**src/rtl/max7219_pkg.sv**
```systemverilog
// Shared constants for the MAX7219-style serial receiver: frame geometry,
// register address map and FSM state encoding.
package max7219_pkg;

  localparam int FRAME_BITS = 16;
  localparam int CNT_W      = 5;

  // Bit counter values: a full frame, and the saturation point that marks
  // "more than a full frame".
  localparam logic [CNT_W-1:0] CNT_FULL = 5'd16;
  localparam logic [CNT_W-1:0] CNT_SAT  = 5'd17;

  // Register address map (frame bits D11..D8).
  localparam logic [3:0] ADDR_NOOP      = 4'h0;
  localparam logic [3:0] ADDR_DIGIT0    = 4'h1;
  localparam logic [3:0] ADDR_DIGIT1    = 4'h2;
  localparam logic [3:0] ADDR_DIGIT2    = 4'h3;
  localparam logic [3:0] ADDR_DIGIT3    = 4'h4;
  localparam logic [3:0] ADDR_DIGIT4    = 4'h5;
  localparam logic [3:0] ADDR_DIGIT5    = 4'h6;
  localparam logic [3:0] ADDR_DIGIT6    = 4'h7;
  localparam logic [3:0] ADDR_DIGIT7    = 4'h8;
  localparam logic [3:0] ADDR_DECODE    = 4'h9;
  localparam logic [3:0] ADDR_INTENSITY = 4'hA;
  localparam logic [3:0] ADDR_SCANLIMIT = 4'hB;
  localparam logic [3:0] ADDR_SHUTDOWN  = 4'hC;
  localparam logic [3:0] ADDR_DISPTEST  = 4'hF;

  typedef enum logic [1:0] {
    ST_IDLE   = 2'd0,
    ST_SHIFT  = 2'd1,
    ST_COMMIT = 2'd2
  } state_e;

  // Map a digit address (1..8) onto its row index (0..7).
  function automatic logic [2:0] digit_row(input logic [3:0] addr);
    logic [3:0] idx;
    idx = addr - 4'd1;
    return idx[2:0];
  endfunction

endpackage

```
**src/rtl/sc_sync_edge.sv**
```systemverilog
// Multi-stage synchronizer for one asynchronous input, followed by a
// one-cycle rise/fall detector on the synchronized level.
module sc_sync_edge #(
  parameter int   STAGES    = 2,
  parameter logic RESET_VAL = 1'b0
) (
  input  logic clk_i,
  input  logic rst_ni,
  input  logic d_i,
  output logic sync_o,
  output logic rise_o,
  output logic fall_o
);

  // Fewer than two stages is not a synchronizer; clamp to two.
  localparam int N = (STAGES < 2) ? 2 : STAGES;

  logic [N-1:0] sync_q;
  logic         prev_q;

  // Synchronizer chain plus one-cycle-delayed copy for edge detection.
  always_ff @(posedge clk_i or negedge rst_ni) begin
    if (!rst_ni) begin
      sync_q <= {N{RESET_VAL}};
      prev_q <= RESET_VAL;
    end else begin
      sync_q <= {sync_q[N-2:0], d_i};
      prev_q <= sync_q[N-1];
    end
  end

  assign sync_o = sync_q[N-1];
  assign rise_o = sync_q[N-1] & ~prev_q;
  assign fall_o = ~sync_q[N-1] & prev_q;

endmodule

```
**src/rtl/sc_max7219_rx.sv**
```systemverilog
// MAX7219-compatible serial receiver: captures 16-bit SPI frames framed by
// NCS, validates the bit count and decodes them into the display registers.
module sc_max7219_rx
  import max7219_pkg::*;
#(
  parameter int SYNC_STAGES   = 2,
  parameter int ROW_DATAWIDTH = 8
) (
  input  logic                     SC_MAX7219RX_CLOCK_50,
  input  logic                     SC_MAX7219RX_RESET_InLow,
  input  logic                     SC_MAX7219RX_din_In,
  input  logic                     SC_MAX7219RX_ncs_In,
  input  logic                     SC_MAX7219RX_sclk_In,
  input  logic [2:0]               SC_MAX7219RX_rdaddr_InBUS,
  output logic [ROW_DATAWIDTH-1:0] SC_MAX7219RX_rddata_OutBUS,
  output logic                     SC_MAX7219RX_framevalid_Out,
  output logic [3:0]               SC_MAX7219RX_frameaddr_OutBUS,
  output logic [7:0]               SC_MAX7219RX_framedata_OutBUS,
  output logic                     SC_MAX7219RX_frameerr_Out,
  output logic [3:0]               SC_MAX7219RX_intensity_OutBUS,
  output logic [2:0]               SC_MAX7219RX_scanlimit_OutBUS,
  output logic [7:0]               SC_MAX7219RX_decode_OutBUS,
  output logic                     SC_MAX7219RX_shutdown_Out,
  output logic                     SC_MAX7219RX_disptest_Out
);

  logic clk;
  logic rst_n;
  assign clk   = SC_MAX7219RX_CLOCK_50;
  assign rst_n = SC_MAX7219RX_RESET_InLow;

  // Synchronized serial inputs and their edge events.
  logic din_s, ncs_s, ncs_rise_s, ncs_fall_s, sclk_rise_s;
  logic unused_din_rise_s, unused_din_fall_s, unused_sclk_s, unused_sclk_fall_s;

  sc_sync_edge #(.STAGES(SYNC_STAGES), .RESET_VAL(1'b0)) u_sync_din (
    .clk_i(clk), .rst_ni(rst_n), .d_i(SC_MAX7219RX_din_In),
    .sync_o(din_s), .rise_o(unused_din_rise_s), .fall_o(unused_din_fall_s)
  );

  sc_sync_edge #(.STAGES(SYNC_STAGES), .RESET_VAL(1'b1)) u_sync_ncs (
    .clk_i(clk), .rst_ni(rst_n), .d_i(SC_MAX7219RX_ncs_In),
    .sync_o(ncs_s), .rise_o(ncs_rise_s), .fall_o(ncs_fall_s)
  );

  sc_sync_edge #(.STAGES(SYNC_STAGES), .RESET_VAL(1'b0)) u_sync_sclk (
    .clk_i(clk), .rst_ni(rst_n), .d_i(SC_MAX7219RX_sclk_In),
    .sync_o(unused_sclk_s), .rise_o(sclk_rise_s), .fall_o(unused_sclk_fall_s)
  );

  // A frame may only start once NCS has been seen high through a fully
  // refilled synchronizer. This stops a frame that straddles reset release
  // (NCS still low) from being picked up half-way and reported as an error.
  logic [SYNC_STAGES:0] warm_q;
  logic                 armed_q;

  // Track synchronizer refill after reset and arm on a genuine NCS-high.
  always_ff @(posedge clk or negedge rst_n) begin
    if (!rst_n) begin
      warm_q  <= '0;
      armed_q <= 1'b0;
    end else begin
      warm_q <= {warm_q[SYNC_STAGES-1:0], 1'b1};
      if (warm_q[SYNC_STAGES] && ncs_s) begin
        armed_q <= 1'b1;
      end else begin
        armed_q <= armed_q;
      end
    end
  end

  // Frame capture FSM.
  state_e                   state_q, state_d;
  logic [FRAME_BITS-1:0]    sr_q, sr_d;
  logic [CNT_W-1:0]         cnt_q, cnt_d;
  logic                     commit_ok_s, commit_err_s;

  // State, shift register and bit counter.
  always_ff @(posedge clk or negedge rst_n) begin
    if (!rst_n) begin
      state_q <= ST_IDLE;
      sr_q    <= '0;
      cnt_q   <= '0;
    end else begin
      state_q <= state_d;
      sr_q    <= sr_d;
      cnt_q   <= cnt_d;
    end
  end

  // Next-state logic: start on NCS fall, shift on SCLK rise, judge on NCS rise.
  always_comb begin
    state_d      = state_q;
    sr_d         = sr_q;
    cnt_d        = cnt_q;
    commit_ok_s  = 1'b0;
    commit_err_s = 1'b0;
    case (state_q)
      ST_IDLE: begin
        if (ncs_fall_s && armed_q) begin
          state_d = ST_SHIFT;
          sr_d    = '0;
          cnt_d   = '0;
        end else begin
          state_d = ST_IDLE;
        end
      end
      ST_SHIFT: begin
        if (ncs_rise_s) begin
          state_d = ST_COMMIT;
        end else if (sclk_rise_s && !ncs_s) begin
          sr_d = {sr_q[FRAME_BITS-2:0], din_s};
          if (cnt_q != CNT_SAT) begin
            cnt_d = cnt_q + 5'd1;
          end else begin
            cnt_d = cnt_q;
          end
        end else begin
          state_d = ST_SHIFT;
        end
      end
      ST_COMMIT: begin
        state_d = ST_IDLE;
        if (cnt_q == CNT_FULL) begin
          commit_ok_s = 1'b1;
        end else if (cnt_q != 5'd0) begin
          commit_err_s = 1'b1;
        end else begin
          commit_ok_s = 1'b0;
        end
      end
      default: begin
        state_d = ST_IDLE;
      end
    endcase
  end

  // Frame fields; D15..D12 carry no meaning.
  logic [3:0] addr_s;
  logic [7:0] data_s;
  logic [3:0] unused_hi_s;
  assign addr_s      = sr_q[11:8];
  assign data_s      = sr_q[7:0];
  assign unused_hi_s = sr_q[15:12];

  logic [ROW_DATAWIDTH-1:0] row_q [8];
  logic                     valid_q, err_q;
  logic [3:0]               faddr_q, intensity_q;
  logic [7:0]               fdata_q, decode_q;
  logic [2:0]               scanlimit_q;
  logic                     shutdown_q, disptest_q;

  // Result pulses and register file update on an accepted frame.
  always_ff @(posedge clk or negedge rst_n) begin
    if (!rst_n) begin
      valid_q     <= 1'b0;
      err_q       <= 1'b0;
      faddr_q     <= 4'h0;
      fdata_q     <= 8'h00;
      intensity_q <= 4'h0;
      scanlimit_q <= 3'd0;
      decode_q    <= 8'h00;
      shutdown_q  <= 1'b1;
      disptest_q  <= 1'b0;
      for (int i = 0; i < 8; i++) begin
        row_q[i] <= '0;
      end
    end else begin
      valid_q <= commit_ok_s;
      err_q   <= commit_err_s;
      if (commit_ok_s) begin
        faddr_q <= addr_s;
        fdata_q <= data_s;
        case (addr_s)
          ADDR_DIGIT0, ADDR_DIGIT1, ADDR_DIGIT2, ADDR_DIGIT3,
          ADDR_DIGIT4, ADDR_DIGIT5, ADDR_DIGIT6, ADDR_DIGIT7:
            row_q[digit_row(addr_s)] <= ROW_DATAWIDTH'(data_s);
          ADDR_DECODE:    decode_q    <= data_s;
          ADDR_INTENSITY: intensity_q <= data_s[3:0];
          ADDR_SCANLIMIT: scanlimit_q <= data_s[2:0];
          ADDR_SHUTDOWN:  shutdown_q  <= ~data_s[0];
          ADDR_DISPTEST:  disptest_q  <= data_s[0];
          default:        decode_q    <= decode_q;
        endcase
      end
    end
  end

  assign SC_MAX7219RX_rddata_OutBUS    = row_q[SC_MAX7219RX_rdaddr_InBUS];
  assign SC_MAX7219RX_framevalid_Out   = valid_q;
  assign SC_MAX7219RX_frameerr_Out     = err_q;
  assign SC_MAX7219RX_frameaddr_OutBUS = faddr_q;
  assign SC_MAX7219RX_framedata_OutBUS = fdata_q;
  assign SC_MAX7219RX_intensity_OutBUS = intensity_q;
  assign SC_MAX7219RX_scanlimit_OutBUS = scanlimit_q;
  assign SC_MAX7219RX_decode_OutBUS    = decode_q;
  assign SC_MAX7219RX_shutdown_Out     = shutdown_q;
  assign SC_MAX7219RX_disptest_Out     = disptest_q;

endmodule

```
**config.mk**
```make
export PLATFORM = asap7
export DESIGN_NAME = sc_max7219_rx
export DESIGN_NICKNAME = d
export VERILOG_FILES = /design/src/rtl/max7219_pkg.sv /design/src/rtl/sc_sync_edge.sv /design/src/rtl/sc_max7219_rx.sv
export SDC_FILE = /design/constraint.sdc
export NUM_CORES = 1
export LEC_CHECK = 0
export BUFFER_PORTS_ARGS = -buffer_cell BUFx2_ASAP7_75t_R
export CAP_MARGIN = 10
export CORE_ASPECT_RATIO = 0.7
export CORE_MARGIN = 1.2
export CORE_UTILIZATION = 40
export CORNER = TC
export DETAILED_ROUTE_END_ITERATION = 12
export GPL_TIMING_DRIVEN = 0
export PLACE_DENSITY_LB_ADDON = 0.05
export SLEW_MARGIN = 10
export SYNTH_ARGS = -nofsm -noshare
export SYNTH_HDL_FRONTEND = slang
export SYNTH_SLANG_ARGS = --single-unit
```
**constraint.sdc**
```tcl
# times in ps, capacitances in fF
create_clock -name SC_MAX7219RX_CLOCK_50 -period 280 [get_ports SC_MAX7219RX_CLOCK_50]
set_input_delay 28 -clock SC_MAX7219RX_CLOCK_50 [delete_from_list [all_inputs] [get_ports SC_MAX7219RX_CLOCK_50]]
set_output_delay 28 -clock SC_MAX7219RX_CLOCK_50 [all_outputs]
set_load 5 [all_outputs]
```
==> results by group, run 1 <==
Status
  • Outcome: finished with violations
  • Failing checks: negative setup slack

Synthesis
  • Synth Instances: 626
  • Synthesis-stage register bit count: around 130
  • Seq/Total Area, Yosys: 0.513
  • Unique cell type count in the Yosys netlist: 28
  • Synth Warn #: 1
  • Cell Area, Synth: 93.1 µm²
  • Mean Syn Cell Area: roughly 0.15 µm²

Finish
  • Final core utilization: 0.517
  • Design Area, Final: 116 µm²
  • Nets@finish: 877
  • Fill cell count: 1202
  • Diodes inserted: 0
  • Multi-input logic area: 37.5 µm²
  • Storage cell area: about 48 µm²
  • Share of post-route cells with drive strength above 1: 0.312
  • Area Growth Syn to Fin: 25.0%

Power
  • Internal: about 700 µW
  • Leak Pwr: a little under 0.1 µW
  • VDD IR max: 0.00372 V
  • Seq pwr share: 0.314
  • PD cells: 8800 nW/µm²
  • Logic pwr share: 0.140
  • Clock power share: 0.546
  • Net Sw Frac: 0.323
  • Sw power: 331 µW

Critical path
  • Crit path launch: row_q[22]$_DFFE_PN0P_
  • CP Cell Sequence: NAND2x1, OA211x2, OR3x1, OA21x2, BUFx6f
  • Reg2Reg Capture Point: SC_MAX7219RX_intensity_OutBUS[2]$_DFFE_PN0P_
  • Crit path kind: flip-flop to primary output
  • Reg2Reg Depth: 5
  • CP max stage delay: about 64 ps
  • CP top delay family: flip-flops
  • End of the critical path: SC_MAX7219RX_rddata_OutBUS[6]
  • Crit path launch type: flip-flop
  • Crit path buf inv count: 1
  • CP Data Arrival Time: 272 ps
  • Data required time of the critical path: approximately 250 ps
  • Path length in cells of the critical path: 5
  • Slowest-stage cell, CP: DFFASRHQNx1
  • Crit end category: primary output
  • R2R Path Start: state_q[1]$_DFFE_PN0P_
  • Worst R2R Setup Slack: -5 ps
  • Crit-path max FO: 2

GRT
  • Total congestion overflow: 0
  • Vias in the first global route: 6029
  • Overall routing resource usage: 0.0887
  • First-pass GRT wire length: approximately 3400 µm
  • Pin count of the biggest net entering global routing: 48

Drt
  • M2 WL: 1030 µm
  • Routed length on M4: 220 µm
  • Wire length on M3: 978 µm
  • DR pass1 iterations: 3
  • Via count: 7035
  • ANT nets after route: 0
  • Top sig layer: M5
  • Final WL: approximately 2300 µm
  • DRT iter0 DRCs: 188
  • Avg Vias per Cell: 7.22
  • DRC violations left: 0
  • WL/cell: 2.33 µm

Timing
  • Pins over their slew limit: 0
  • Clock Skew: around 5.5 ps
  • Final hold viol count: 0
  • Fmax: approximately 3.3 GHz
  • Max transition margin: 0.395
  • Final setup vio count: 20
  • Final period utilization: 1.07
  • Fin worst setup slack: -20.0 ps
  • RSZ-0062 raised after global routing: true
  • Setup TNS Final: -184 ps
  • Fin Hold WS: 11.4 ps
  • Worst-margin pin slew: 193 ps
  • Tmin final: ~300 ps

Clocking
  • CTS Buf Count: 17
  • Clock Tree Root: BUFx4
  • TritonCTS clock tree: done
  • Clock transition at path regs: 15 ps
  • H-tree Lvls: 4
  • Worst-Skew Late Latency: ~85 ps
  • Clk sinks: between 100 and 150
  • Clock tree buffer depth: 2

Floorplanning
  • Die footprint: 313 µm²
  • Core Region: approximately 230 µm²
  • Die width: ~21 µm
  • IO Pins: 47
  • Die Ht: around 15 µm
  • Starting density of the core: 0.413
  • FP Rows: 46

Placed design
  • DP HPWL: 1580 µm
  • GPL Wtd Cong: approximately 0.57
  • Buffers on Ports: 44
  • Post-DP Area: 105 µm²

Min path
  • Worst hold path class: input port to async pin

Run
  • Max-Cap Viols: 0
-- logic make-up (layout without fill, tap and decap cells) --
family	after synthesis	after routing	synth area share
buffers and inverters	140	270	0.0842
and+or+nand+nor	153	153	0.153
other	1	127	0.000470
AOI/OAI and AO/OA	206	206	0.249
DFF	126	126	0.513
-- per-layer routing --
metal,GRT usage,vias up
M7,0,-
M1,-,2482
M3,0.153,446
M4,0.0255,42
M5,0.0186,0
M6,0,0
M2,0.240,4065
-- worst min path at each step --
| stage | start | endpoint | depth (start not counted) |
|---|---|---|---|
| floorplan | SC_MAX7219RX_RESET_InLow | SC_MAX7219RX_shutdown_Out$_DFFE_PN1P_ | 0 |
| global placement | SC_MAX7219RX_sclk_In | u_sync_sclk.sync_q[0]$_DFF_PN0_ | 1 |
| detailed placement | SC_MAX7219RX_ncs_In | u_sync_ncs.sync_q[0]$_DFF_PN1_ | 1 |
| CTS | SC_MAX7219RX_ncs_In | u_sync_ncs.sync_q[0]$_DFF_PN1_ | 5 |
| global route | SC_MAX7219RX_RESET_InLow | SC_MAX7219RX_frameaddr_OutBUS[2]$_DFFE_PN0P_ | 5 |
| finish | SC_MAX7219RX_RESET_InLow | SC_MAX7219RX_framedata_OutBUS[3]$_DFFE_PN0P_ | 5 |
-- area by class of cell --
type,count,share of cell area
Clock buffer,22,0.0358
Inverter,89,0.0342
Tie cell,127,0.0477
Tap cell,92,0.0230
Timing Repair Buffer,98,0.0781
Clock inverter,10,0.00989
Buffer,51,0.0392
Multi-Input combinational cell,359,0.322
Sequential cell,126,0.410
-- stage by stage --
step           total power (µW)  worst slack (ps)  instances
2_1_floorplan               413             0.740        752
3_3_place_gp                441             -88.2        888
3_5_place_dp                445             -24.9        890
4_1_cts                    1030             -20.7        966
5_1_grt                    1060             -28.7        974
6_report                   1020             -20.0        974
-- synthesized netlist by cell type, drive strengths merged --
| library cell | n | share of area |
|---|---|---|
| AND2 | 6 | 0.0056 |
| AND3 | 44 | 0.041 |
| AND4 | 8 | 0.0088 |
| AND5 | 6 | 0.0094 |
| AO21 | 11 | 0.010 |
| AO22 | 1 | 0.0014 |
| AO31 | 1 | 0.0025 |
| AO32 | 2 | 0.0025 |
| AOI21 | 96 | 0.12 |
| BUF | 51 | 0.042 |
| DFFASRHQN | 126 | 0.51 |
| INV | 89 | 0.042 |
| NAND2 | 42 | 0.039 |
| NAND3 | 1 | 0.0017 |
| NOR2 | 4 | 0.0038 |
| OA21 | 44 | 0.048 |
| OA211 | 27 | 0.034 |
| OAI21 | 24 | 0.030 |
| OR2 | 10 | 0.0094 |
| OR3 | 12 | 0.011 |
| OR4 | 15 | 0.016 |
| OR5 | 5 | 0.0063 |
| TIEHI | 1 | 0.00047 |
-- worst reg2reg max path: stages (launching register included) --
cell         delay, ps
DFFASRHQNx1         67
BUFx3               29
OR5x1               56
BUFx6f              27
OR5x2               66
AOI21x1             19
-- power groups by stage --
stage               Clock (µW)  Sequential (µW)  Combinational (µW)
global placement             0              331                 110
CTS                        566              322                 139
finish                     560              322                 143
global route               586              322                 150
detailed placement           0              331                 114
floorplan                    0              329                83.9
-- registers in the layout, indices dropped and copies added (netlist names), 3 cells and up --
signal	flops
SC_MAX7219RX_decode_OutBUS	8
SC_MAX7219RX_frameaddr_OutBUS	4
SC_MAX7219RX_framedata_OutBUS	8
SC_MAX7219RX_intensity_OutBUS	4
SC_MAX7219RX_scanlimit_OutBUS	3
cnt_q	5
row_q	64
sr_q	12
warm_q	3
-- what timing repair did --
item | CTS | global route
endpoints found under the setup margin | 99 | 71
gates cloned | 0 | 0
hold buffers | 16 | 0
endpoints found under the hold margin | 43 | 0
setup buffers | 28 | 8
gates resized for setup | 33 | 21
pin swaps | 19 | 11
-- cell usage in the layout (no fill, tap or decap), types with 2 or more instances in the layout --
cell type    synthesis  final
AND2x2               6      6
AND3x1              44     44
AND4x1               8      8
AND5x1               5      5
AO21x1              11     11
AO32x1               2      2
AOI21x1             96     96
BUFx10               0     17
BUFx2               42     85
BUFx24               0      2
BUFx3                8     41
BUFx4                0      2
BUFx4f               0      3
BUFx6f               1     18
BUFx8                0      3
DFFASRHQNx1        126    126
INVx1               87     85
INVx2                1      2
INVx3                1      4
INVx4                0      3
INVx5                0      3
NAND2x1             42     42
NOR2x1               4      4
OA211x2             27     27
OA21x2              44     44
OAI21x1             24     24
OR2x2               10     10
OR3x1               12     12
OR4x1               15     15
OR5x1                5      4
TIEHIx1              1    127
Note: power is estimated with default switching activity, not from simulation.
==> inputs of run 2 (changes only) <==
--- a/config.mk
+++ b/config.mk
@@ -5,7 +5,7 @@
 export SDC_FILE = /design/constraint.sdc
 export NUM_CORES = 1
 export LEC_CHECK = 0
-export BUFFER_PORTS_ARGS = -buffer_cell BUFx2_ASAP7_75t_R
+export BUFFER_PORTS_ARGS = -buffer_cell BUFx3_ASAP7_75t_R
 export CAP_MARGIN = 10
 export CORE_ASPECT_RATIO = 0.7
 export CORE_MARGIN = 1.2
==> run 2 against run 1 <==
Compared with the run above:
- the run still ends with negative setup slack unresolved
- die area unchanged
- first-iteration DRC count down 33%
- combinational power about the same
- largest cell class unchanged
- worst hold slack worse by 0.22 ps
==> results by group, run 2 (synthesis gave the netlist of run 1 again) <==
Critical path
  • Crit path launch type: flip-flop (unchanged)
  • Crit path kind: flip-flop to primary output (unchanged)
  • Reg2Reg Depth: 7 (was 5)
  • Crit path launch: row_q[23]$_DFFE_PN0P_ (was row_q[22]$_DFFE_PN0P_)
  • Reg2Reg Capture Point: SC_MAX7219RX_intensity_OutBUS[2]$_DFFE_PN0P_ (unchanged)
  • R2R Path Start: cnt_q[0]$_DFFE_PN0P_ (was state_q[1]$_DFFE_PN0P_)
  • Slowest-stage cell, CP: DFFASRHQNx1 (unchanged)
  • CP Cell Sequence: NAND2x1, OA211x2, OR3x1, OA21x2, BUFx6f (unchanged)
  • CP max stage delay: 61 ps (was 64 ps)
  • Crit path buf inv count: 1 (unchanged)
  • Worst R2R Setup Slack: -5 ps (about the same)
  • CP top delay family: flip-flops (unchanged)
  • Data required time of the critical path: 252 ps (about the same)
  • Crit end category: primary output (unchanged)
  • End of the critical path: SC_MAX7219RX_rddata_OutBUS[7] (was SC_MAX7219RX_rddata_OutBUS[6])
  • Path length in cells of the critical path: 5 (unchanged)
  • CP Data Arrival Time: 271 ps (was 272 ps)
  • Crit-path max FO: 2 (unchanged)

Timing
  • Tmin final: 299 ps (was 300 ps)
  • Final hold viol count: 0 (unchanged)
  • Final period utilization: 1.07 (about the same)
  • Fin Hold WS: 11.2 ps (was 11.4 ps)
  • Setup TNS Final: -186 ps (was -184 ps)
  • Worst-margin pin slew: 199 ps (was 193 ps)
  • Fin worst setup slack: -18.7 ps (was -20.0 ps)
  • Final setup vio count: 26 (was 20)
  • Clock Skew: 5.16 ps (was 5.49 ps)
  • Max transition margin: 0.378 (was 0.395)
  • Fmax: 3.35 GHz (was 3.33 GHz)
  • RSZ-0062 raised after global routing: true (unchanged)
  • Pins over their slew limit: 0 (unchanged)

Placed design
  • GPL Wtd Cong: 0.571 (was 0.567)
  • Inst Count DP: 890 (unchanged)
  • DP HPWL: 1580 µm (about the same)
  • Buffers on Ports: 44 (unchanged)
  • Post-DP Area: 106 µm² (was 105 µm²)

Clocking
  • Worst-Skew Late Latency: 85 ps (about the same)
  • CTS Buf Count: 17 (unchanged)
  • Clock Tree Root: BUFx4 (unchanged)
  • H-tree Lvls: 4 (unchanged)
  • Clock transition at path regs: 14 ps (was 15 ps)
  • TritonCTS clock tree: done (unchanged)
  • Clock tree buffer depth: 2 (unchanged)
  • Clk sinks: 126 (unchanged)

Finish
  • Fill cell count: 1213 (was 1202)
  • Nets@finish: 880 (was 877)
  • Area Growth Syn to Fin: 26.9% (was 25.0%)
  • Commonest non-fill, non-tap cells in the layout: 127 x TIEHIx1, 126 x DFFASRHQNx1, 96 x AOI21x1 (unchanged)
  • Final core utilization: 0.524 (was 0.517)
  • Biggest register: row_q (unchanged)
  • Commonest non-fill, non-tap cell in the layout: TIEHIx1 (unchanged)
  • Non-Filler Instances: 976 (was 974)
  • Max reg flops: 64 (unchanged)
  • Largest regs: row_q: 64 flops, sr_q: 12 flops (unchanged)
  • Diodes inserted: 0 (unchanged)
  • Share of post-route cells with drive strength above 1: 0.320 (was 0.312)
  • Design Area, Final: 118 µm² (was 116 µm²)

GRT
  • Total congestion overflow: 0 (unchanged)
  • First-pass GRT wire length: 3500 µm (was 3420 µm)
  • Pin count of the biggest net entering global routing: 49 (was 48)
  • Overall routing resource usage: 0.0906 (was 0.0887)
  • Vias in the first global route: 6147 (was 6029)

Drt
  • Avg Vias per Cell: 7.24 (was 7.22)
  • Via count: 7067 (was 7035)
  • Wire length on M3: 1000 µm (was 978 µm)
  • WL/cell: 2.35 µm (was 2.33 µm)
  • DRT iter0 DRCs: 126 (was 188)
  • M2 WL: 1030 µm (about the same)
  • Routed length on M4: 216 µm (was 220 µm)
  • ANT nets after route: 0 (unchanged)
  • DRC violations left: 0 (unchanged)
  • Final WL: 2290 µm (was 2270 µm)
  • DR pass1 iterations: 4 (was 3)

Power
  • PD cells: 8730 nW/µm² (was 8800 nW/µm²)
  • Leak Pwr: 0.103 µW (was 0.0975 µW)
  • VDD IR max: 0.00356 V (was 0.00372 V)

Floorplanning
  • Die Ht: 15.2 µm (unchanged)
  • Die footprint: 313 µm² (unchanged)
  • Core Region: 225 µm² (unchanged)
  • FP Rows: 46 (unchanged)
  • IO Pins: 47 (unchanged)
  • Die width: 20.6 µm (unchanged)
  • Starting density of the core: 0.413 (unchanged)

Min path
  • Worst hold path class: input port to flip-flop (was input port to async pin)

Run
  • Max-Cap Viols: 0 (unchanged)

Status
  • Failing checks: negative setup slack (unchanged)
  • Outcome: finished with violations (unchanged)
[run 2: changes by cell type in the layout (fill, tap and decap cells not counted), sizes merged]
cell / delta
CKINVDC: -1
BUF: +5
INV: -2
[run 2: per-stage QoR]
| step | total power [µW] | worst slack, ps |
|---|---|---|
| 2_1_floorplan | 413 | 0.740 |
| 3_3_place_gp | 443 | -24.3 |
| 6_report | 1030 | -18.7 |
| 5_1_grt | 1060 | -29.0 |
| 3_5_place_dp | 446 | -26.1 |
| 4_1_cts | 1030 | -19.9 |
[run 2: worst min-delay path, cell delays in order]
cell and delay [ps]:
BUFx2 15, BUFx2 17, BUFx2 17, BUFx3 16, BUFx2 17
[run 2: layout make-up]
class	instances	area [µm²]	share of cell area
plain buffers	51	4.96	0.0420
clock buffers	24	4.55	0.0385
clock inverters	7	0.612	0.00518
inverters	89	3.98	0.0337
multi-input cells	359	38.0	0.321
flip-flops and latches	126	47.8	0.404
well taps	92	2.68	0.0227
tie cells	127	5.55	0.0470
repair buffers	101	10.1	0.0853
[run 2: layer usage]
layer | vias to the layer above | share of wire | GRT usage
M5 | 2 | 0.018 | 0.0198
M2 | 4089 | 0.45 | 0.244
M6 | 0 | 0.00044 | 0
M3 | 447 | 0.44 | 0.156
M4 | 42 | 0.094 | 0.0270
M1 | 2487 | - | -
M7 | - | 0 | 0
[run 2: worst min path at each step]
| stage | start | end | cells past startpoint |
|---|---|---|---|
| floorplan | SC_MAX7219RX_RESET_InLow | SC_MAX7219RX_shutdown_Out$_DFFE_PN1P_ | 0 |
| global placement | SC_MAX7219RX_sclk_In | u_sync_sclk.sync_q[0]$_DFF_PN0_ | 1 |
| detailed placement | SC_MAX7219RX_sclk_In | u_sync_sclk.sync_q[0]$_DFF_PN0_ | 1 |
| CTS | SC_MAX7219RX_sclk_In | u_sync_sclk.sync_q[0]$_DFF_PN0_ | 5 |
| global route | SC_MAX7219RX_sclk_In | u_sync_sclk.sync_q[0]$_DFF_PN0_ | 5 |
| finish | SC_MAX7219RX_ncs_In | u_sync_ncs.sync_q[0]$_DFF_PN1_ | 5 |
[run 2: timing repair]
action	4_1_cts	5_1_grt
endpoints found under the setup margin	105	70
gates cloned	0	2
pin swaps	17	20
hold buffers	16	0
resized for setup	42	23
setup buffers	23	14
hold endpoints to repair	44	0
[run 2: power breakdown]
| part | internal [µW] | leakage (µW) | switching, µW |
|---|---|---|---|
| Sequential | 314 | 0.0182 | 7.28 |
| Combinational | 57.6 | 0.0775 | 85.5 |
| Clock | 342 | 0.00738 | 225 |
==> inputs of run 3 (changes only) <==
--- a/config.mk
+++ b/config.mk
@@ -5,11 +5,11 @@
 export SDC_FILE = /design/constraint.sdc
 export NUM_CORES = 1
 export LEC_CHECK = 0
-export BUFFER_PORTS_ARGS = -buffer_cell BUFx3_ASAP7_75t_R
+export BUFFER_PORTS_ARGS = -buffer_cell BUFx2_ASAP7_75t_R
 export CAP_MARGIN = 10
 export CORE_ASPECT_RATIO = 0.7
 export CORE_MARGIN = 1.2
-export CORE_UTILIZATION = 40
+export CORE_UTILIZATION = 55
 export CORNER = TC
 export DETAILED_ROUTE_END_ITERATION = 12
 export GPL_TIMING_DRIVEN = 0
==> constraint.sdc (replaced) <==
# times in ps, capacitances in fF
create_clock -name SC_MAX7219RX_CLOCK_50 -period 390 [get_ports SC_MAX7219RX_CLOCK_50]
set_input_delay 39 -clock SC_MAX7219RX_CLOCK_50 [delete_from_list [all_inputs] [get_ports SC_MAX7219RX_CLOCK_50]]
set_output_delay 39 -clock SC_MAX7219RX_CLOCK_50 [all_outputs]
set_load 5 [all_outputs]
==> run 3 against run 2 <==
Compared with the run above:
- the flow now finishes without violations
- sequential power fell by 28%
- combinational power shrank 41%
- critical path type unchanged
- critical path depth stayed put
- worst setup slack gained 86 ps
- clock power decreased by 30%
- largest cell class unchanged
- cell count shrank 5.5%
- flip-flop and latch count unchanged
- non-clock buffer count decreased by 41
==> results by group, run 3 (synthesis gave the netlist of run 1 again) <==
Status
  • Outcome: complete, no violations (was finished with violations)

Drt
  • Avg Vias per Cell: 7.25 (was 7.24)
  • ANT nets after route: 0 (unchanged)
  • Via count: 6680 (was 7067)
  • DR pass1 iterations: 4 (unchanged)
  • DRC violations left: 0 (unchanged)
  • DRT iter0 DRCs: 152 (was 126)
  • WL/cell: 2.16 µm (was 2.35 µm)
  • Final WL: 2000 µm (was 2290 µm)

GRT
  • Overall routing resource usage: 0.106 (was 0.0906)
  • Total congestion overflow: 0 (unchanged)
  • Vias in the first global route: 6169 (was 6147)
  • Pin count of the biggest net entering global routing: 56 (was 49)
  • First-pass GRT wire length: 3220 µm (was 3500 µm)

Clocking
  • H-tree Lvls: 4 (unchanged)
  • Clock tree buffer depth: 2 (unchanged)
  • CTS Buf Count: 17 (unchanged)
  • Worst-Skew Late Latency: 88 ps (was 85 ps)
  • Post-CTS Setup Bufs: 0 (was 23)
  • Clock Tree Root: BUFx4 (unchanged)
  • TritonCTS clock tree: done (unchanged)
  • Clk sinks: 126 (unchanged)
  • CTS-repair resized insts: 0 (was 42)
  • Post-CTS Hold Buffers: 12 (was 16)
  • Clock transition at path regs: 16 ps (was 14 ps)

Power
  • PD cells: 6380 nW/µm² (was 8730 nW/µm²)
  • Logic pwr share: 0.118 (was 0.139)
  • Design Power: 712 µW (was 1030 µW)
  • VDD IR max: 0.00338 V (was 0.00356 V)
  • Clock power share: 0.557 (was 0.549)
  • Internal: 471 µW (was 714 µW)
  • Sw power: 240 µW (was 318 µW)
  • Leak Pwr: 0.0865 µW (was 0.103 µW)
  • Seq pwr share: 0.326 (was 0.312)
  • Net Sw Frac: 0.338 (was 0.308)

Placed design
  • GPL Wtd Cong: 0.559 (was 0.571)
  • Inst Count DP: 876 (was 890)
  • Buffers on Ports: 44 (unchanged)
  • DP HPWL: 1440 µm (was 1580 µm)
  • Dpl ws: 82.7 ps (was -26.1 ps)

Timing
  • Worst-margin pin slew: 116 ps (was 199 ps)
  • Fin worst setup slack: 67.7 ps (was -18.7 ps)
  • Final period utilization: 0.826
  • Tmin final: 322 ps
  • Pins over their slew limit: 0 (unchanged)
  • Clock Skew: 9.99 ps (was 5.16 ps)
  • Max transition margin: 0.636 (was 0.378)
  • RSZ-0062 raised after global routing: false (was true)
  • Final hold viol count: 0 (unchanged)
  • Setup TNS Final: 0 ps (was -186 ps)
  • Final setup vio count: 0 (was 26)
  • Fmax: just over 3 GHz

Floorplanning
  • Die width: 18.0 µm (was 20.6 µm)
  • Die footprint: 239 µm² (was 313 µm²)
  • Core Region: 163 µm² (was 225 µm²)
  • IO Pins: 47 (unchanged)
  • FP Rows: 39 (was 46)
  • Die Ht: 13.3 µm (was 15.2 µm)
  • Starting density of the core: 0.571 (was 0.413)

Finish
  • Max reg flops: 64 (unchanged)
  • Biggest register: row_q (unchanged)
  • Largest regs: row_q: 64 flops, sr_q: 12 flops (unchanged)
  • Commonest non-fill, non-tap cell in the layout: TIEHIx1 (unchanged)
  • Non-Filler Instances: 922 (was 976)
  • Share of post-route cells with drive strength above 1: 0.277 (was 0.320)
  • Nets@finish: 839 (was 880)
  • Area Growth Syn to Fin: 19.7% (was 26.9%)
  • Commonest non-fill, non-tap cells in the layout: 127 x TIEHIx1, 126 x DFFASRHQNx1, 99 x BUFx2 (was 127 x TIEHIx1, 126 x DFFASRHQNx1, 96 x AOI21x1)
  • Diodes inserted: 0 (unchanged)

Run
  • Max-Cap Viols: 0 (unchanged)

Critical path
  • R2R Path Start: state_q[1]$_DFFE_PN0P_ (was cnt_q[0]$_DFFE_PN0P_)
  • Reg2Reg Depth: 6 (was 7)
  • Worst R2R Setup Slack: 80 ps (was -5 ps)
  • Crit-path max FO: 2 (unchanged)
  • Crit path kind: flip-flop to primary output (unchanged)
  • Reg2Reg Capture Point: row_q[4]$_DFFE_PN0P_ (was SC_MAX7219RX_intensity_OutBUS[2]$_DFFE_PN0P_)
  • Crit end category: primary output (unchanged)
  • Crit path launch type: flip-flop (unchanged)
  • CP Data Arrival Time: 283 ps (was 271 ps)
  • Data required time of the critical path: 351 ps (was 252 ps)

Min path
  • Worst hold path class: input port to async pin (was input port to flip-flop)
## run 3: cell types whose count changed in the layout (fill, tap and decap cells not counted), moves of 2 or more
cell,delta
INVx3,-2
CKINVDCx5p33,+2
NAND2x2,-3
BUFx8,-3
BUFx4f,-4
INVx4,+2
NAND2x1,+3
BUFx6f,-22
BUFx2,+52
INVx6,+2
INVx1,+2
BUFx3,-66
BUFx12f,-2
## run 3: worst max-delay path, cell delays in order (launching register included)
cell,delay [ps]
DFFASRHQNx1,69
NAND2x1,12
OA211x2,36
AO21x1,25
OA21x2,25
BUFx2,27
## run 3: worst max path at each step
stage / from / end / slack, ps / cells past startpoint
finish: row_q[48]$_DFFE_PN0P_ / SC_MAX7219RX_rddata_OutBUS[0] / 68 / 5
global route: row_q[48]$_DFFE_PN0P_ / SC_MAX7219RX_rddata_OutBUS[0] / 60 / 5
CTS: row_q[48]$_DFFE_PN0P_ / SC_MAX7219RX_rddata_OutBUS[0] / 70 / 5
detailed placement: state_q[1]$_DFFE_PN0P_ / sr_q[10]$_DFFE_PN0P_ / 83 / 6
global placement: SC_MAX7219RX_RESET_InLow / SC_MAX7219RX_shutdown_Out$_DFFE_PN1P_ / 34 / 1
floorplan: cnt_q[1]$_DFFE_PN0P_ / SC_MAX7219RX_intensity_OutBUS[0]$_DFFE_PN0P_ / 106 / 5
## run 3: through the flow
step	hold WS [ps]	util	instance area, µm²
3_3_place_gp	44.4	0.638	104
5_1_grt	0.454	0.683	111
6_report	1.84	0.683	111
3_5_place_dp	44.5	0.644	105
2_1_floorplan	12.3	-	98.6
4_1_cts	2.41	0.682	111
## run 3: cell type report
type / count / area, µm²
Fill cell: 855 / 51.7
Sequential cell: 126 / 47.8
Multi-Input combinational cell: 359 / 37.5
Tie cell: 127 / 5.55
Timing Repair Buffer: 60 / 5.13
Inverter: 89 / 3.94
Buffer: 51 / 3.91
Clock buffer: 19 / 3.75
Tap cell: 78 / 2.27
Clock inverter: 13 / 1.69
## run 3: power groups by stage
stage / sequential (µW) / clock [µW] / combinational (µW)
after floorplan: 236 / 0 / 59.9
after global placement: 237 / 0 / 76.5
after detailed placement: 237 / 0 / 80.5
after CTS: 232 / 399 / 82.6
after global routing: 232 / 412 / 88.2
final: 232 / 396 / 83.7
## run 3: per-layer routing
| metal | vias to the layer above | GRT usage | wire length [µm] | share of wire |
|---|---|---|---|---|
| M1 | 2406 | - | - | - |
| M2 | 3783 | 0.258 | 720 | 0.36 |
| M3 | 446 | 0.208 | 1000 | 0.50 |
| M4 | 45 | 0.0278 | 236 | 0.12 |
| M5 | 0 | 0.0259 | 37 | 0.019 |
| M6 | 0 | 0 | 0 | 0 |
| M7 | - | 0 | 0 | 0 |
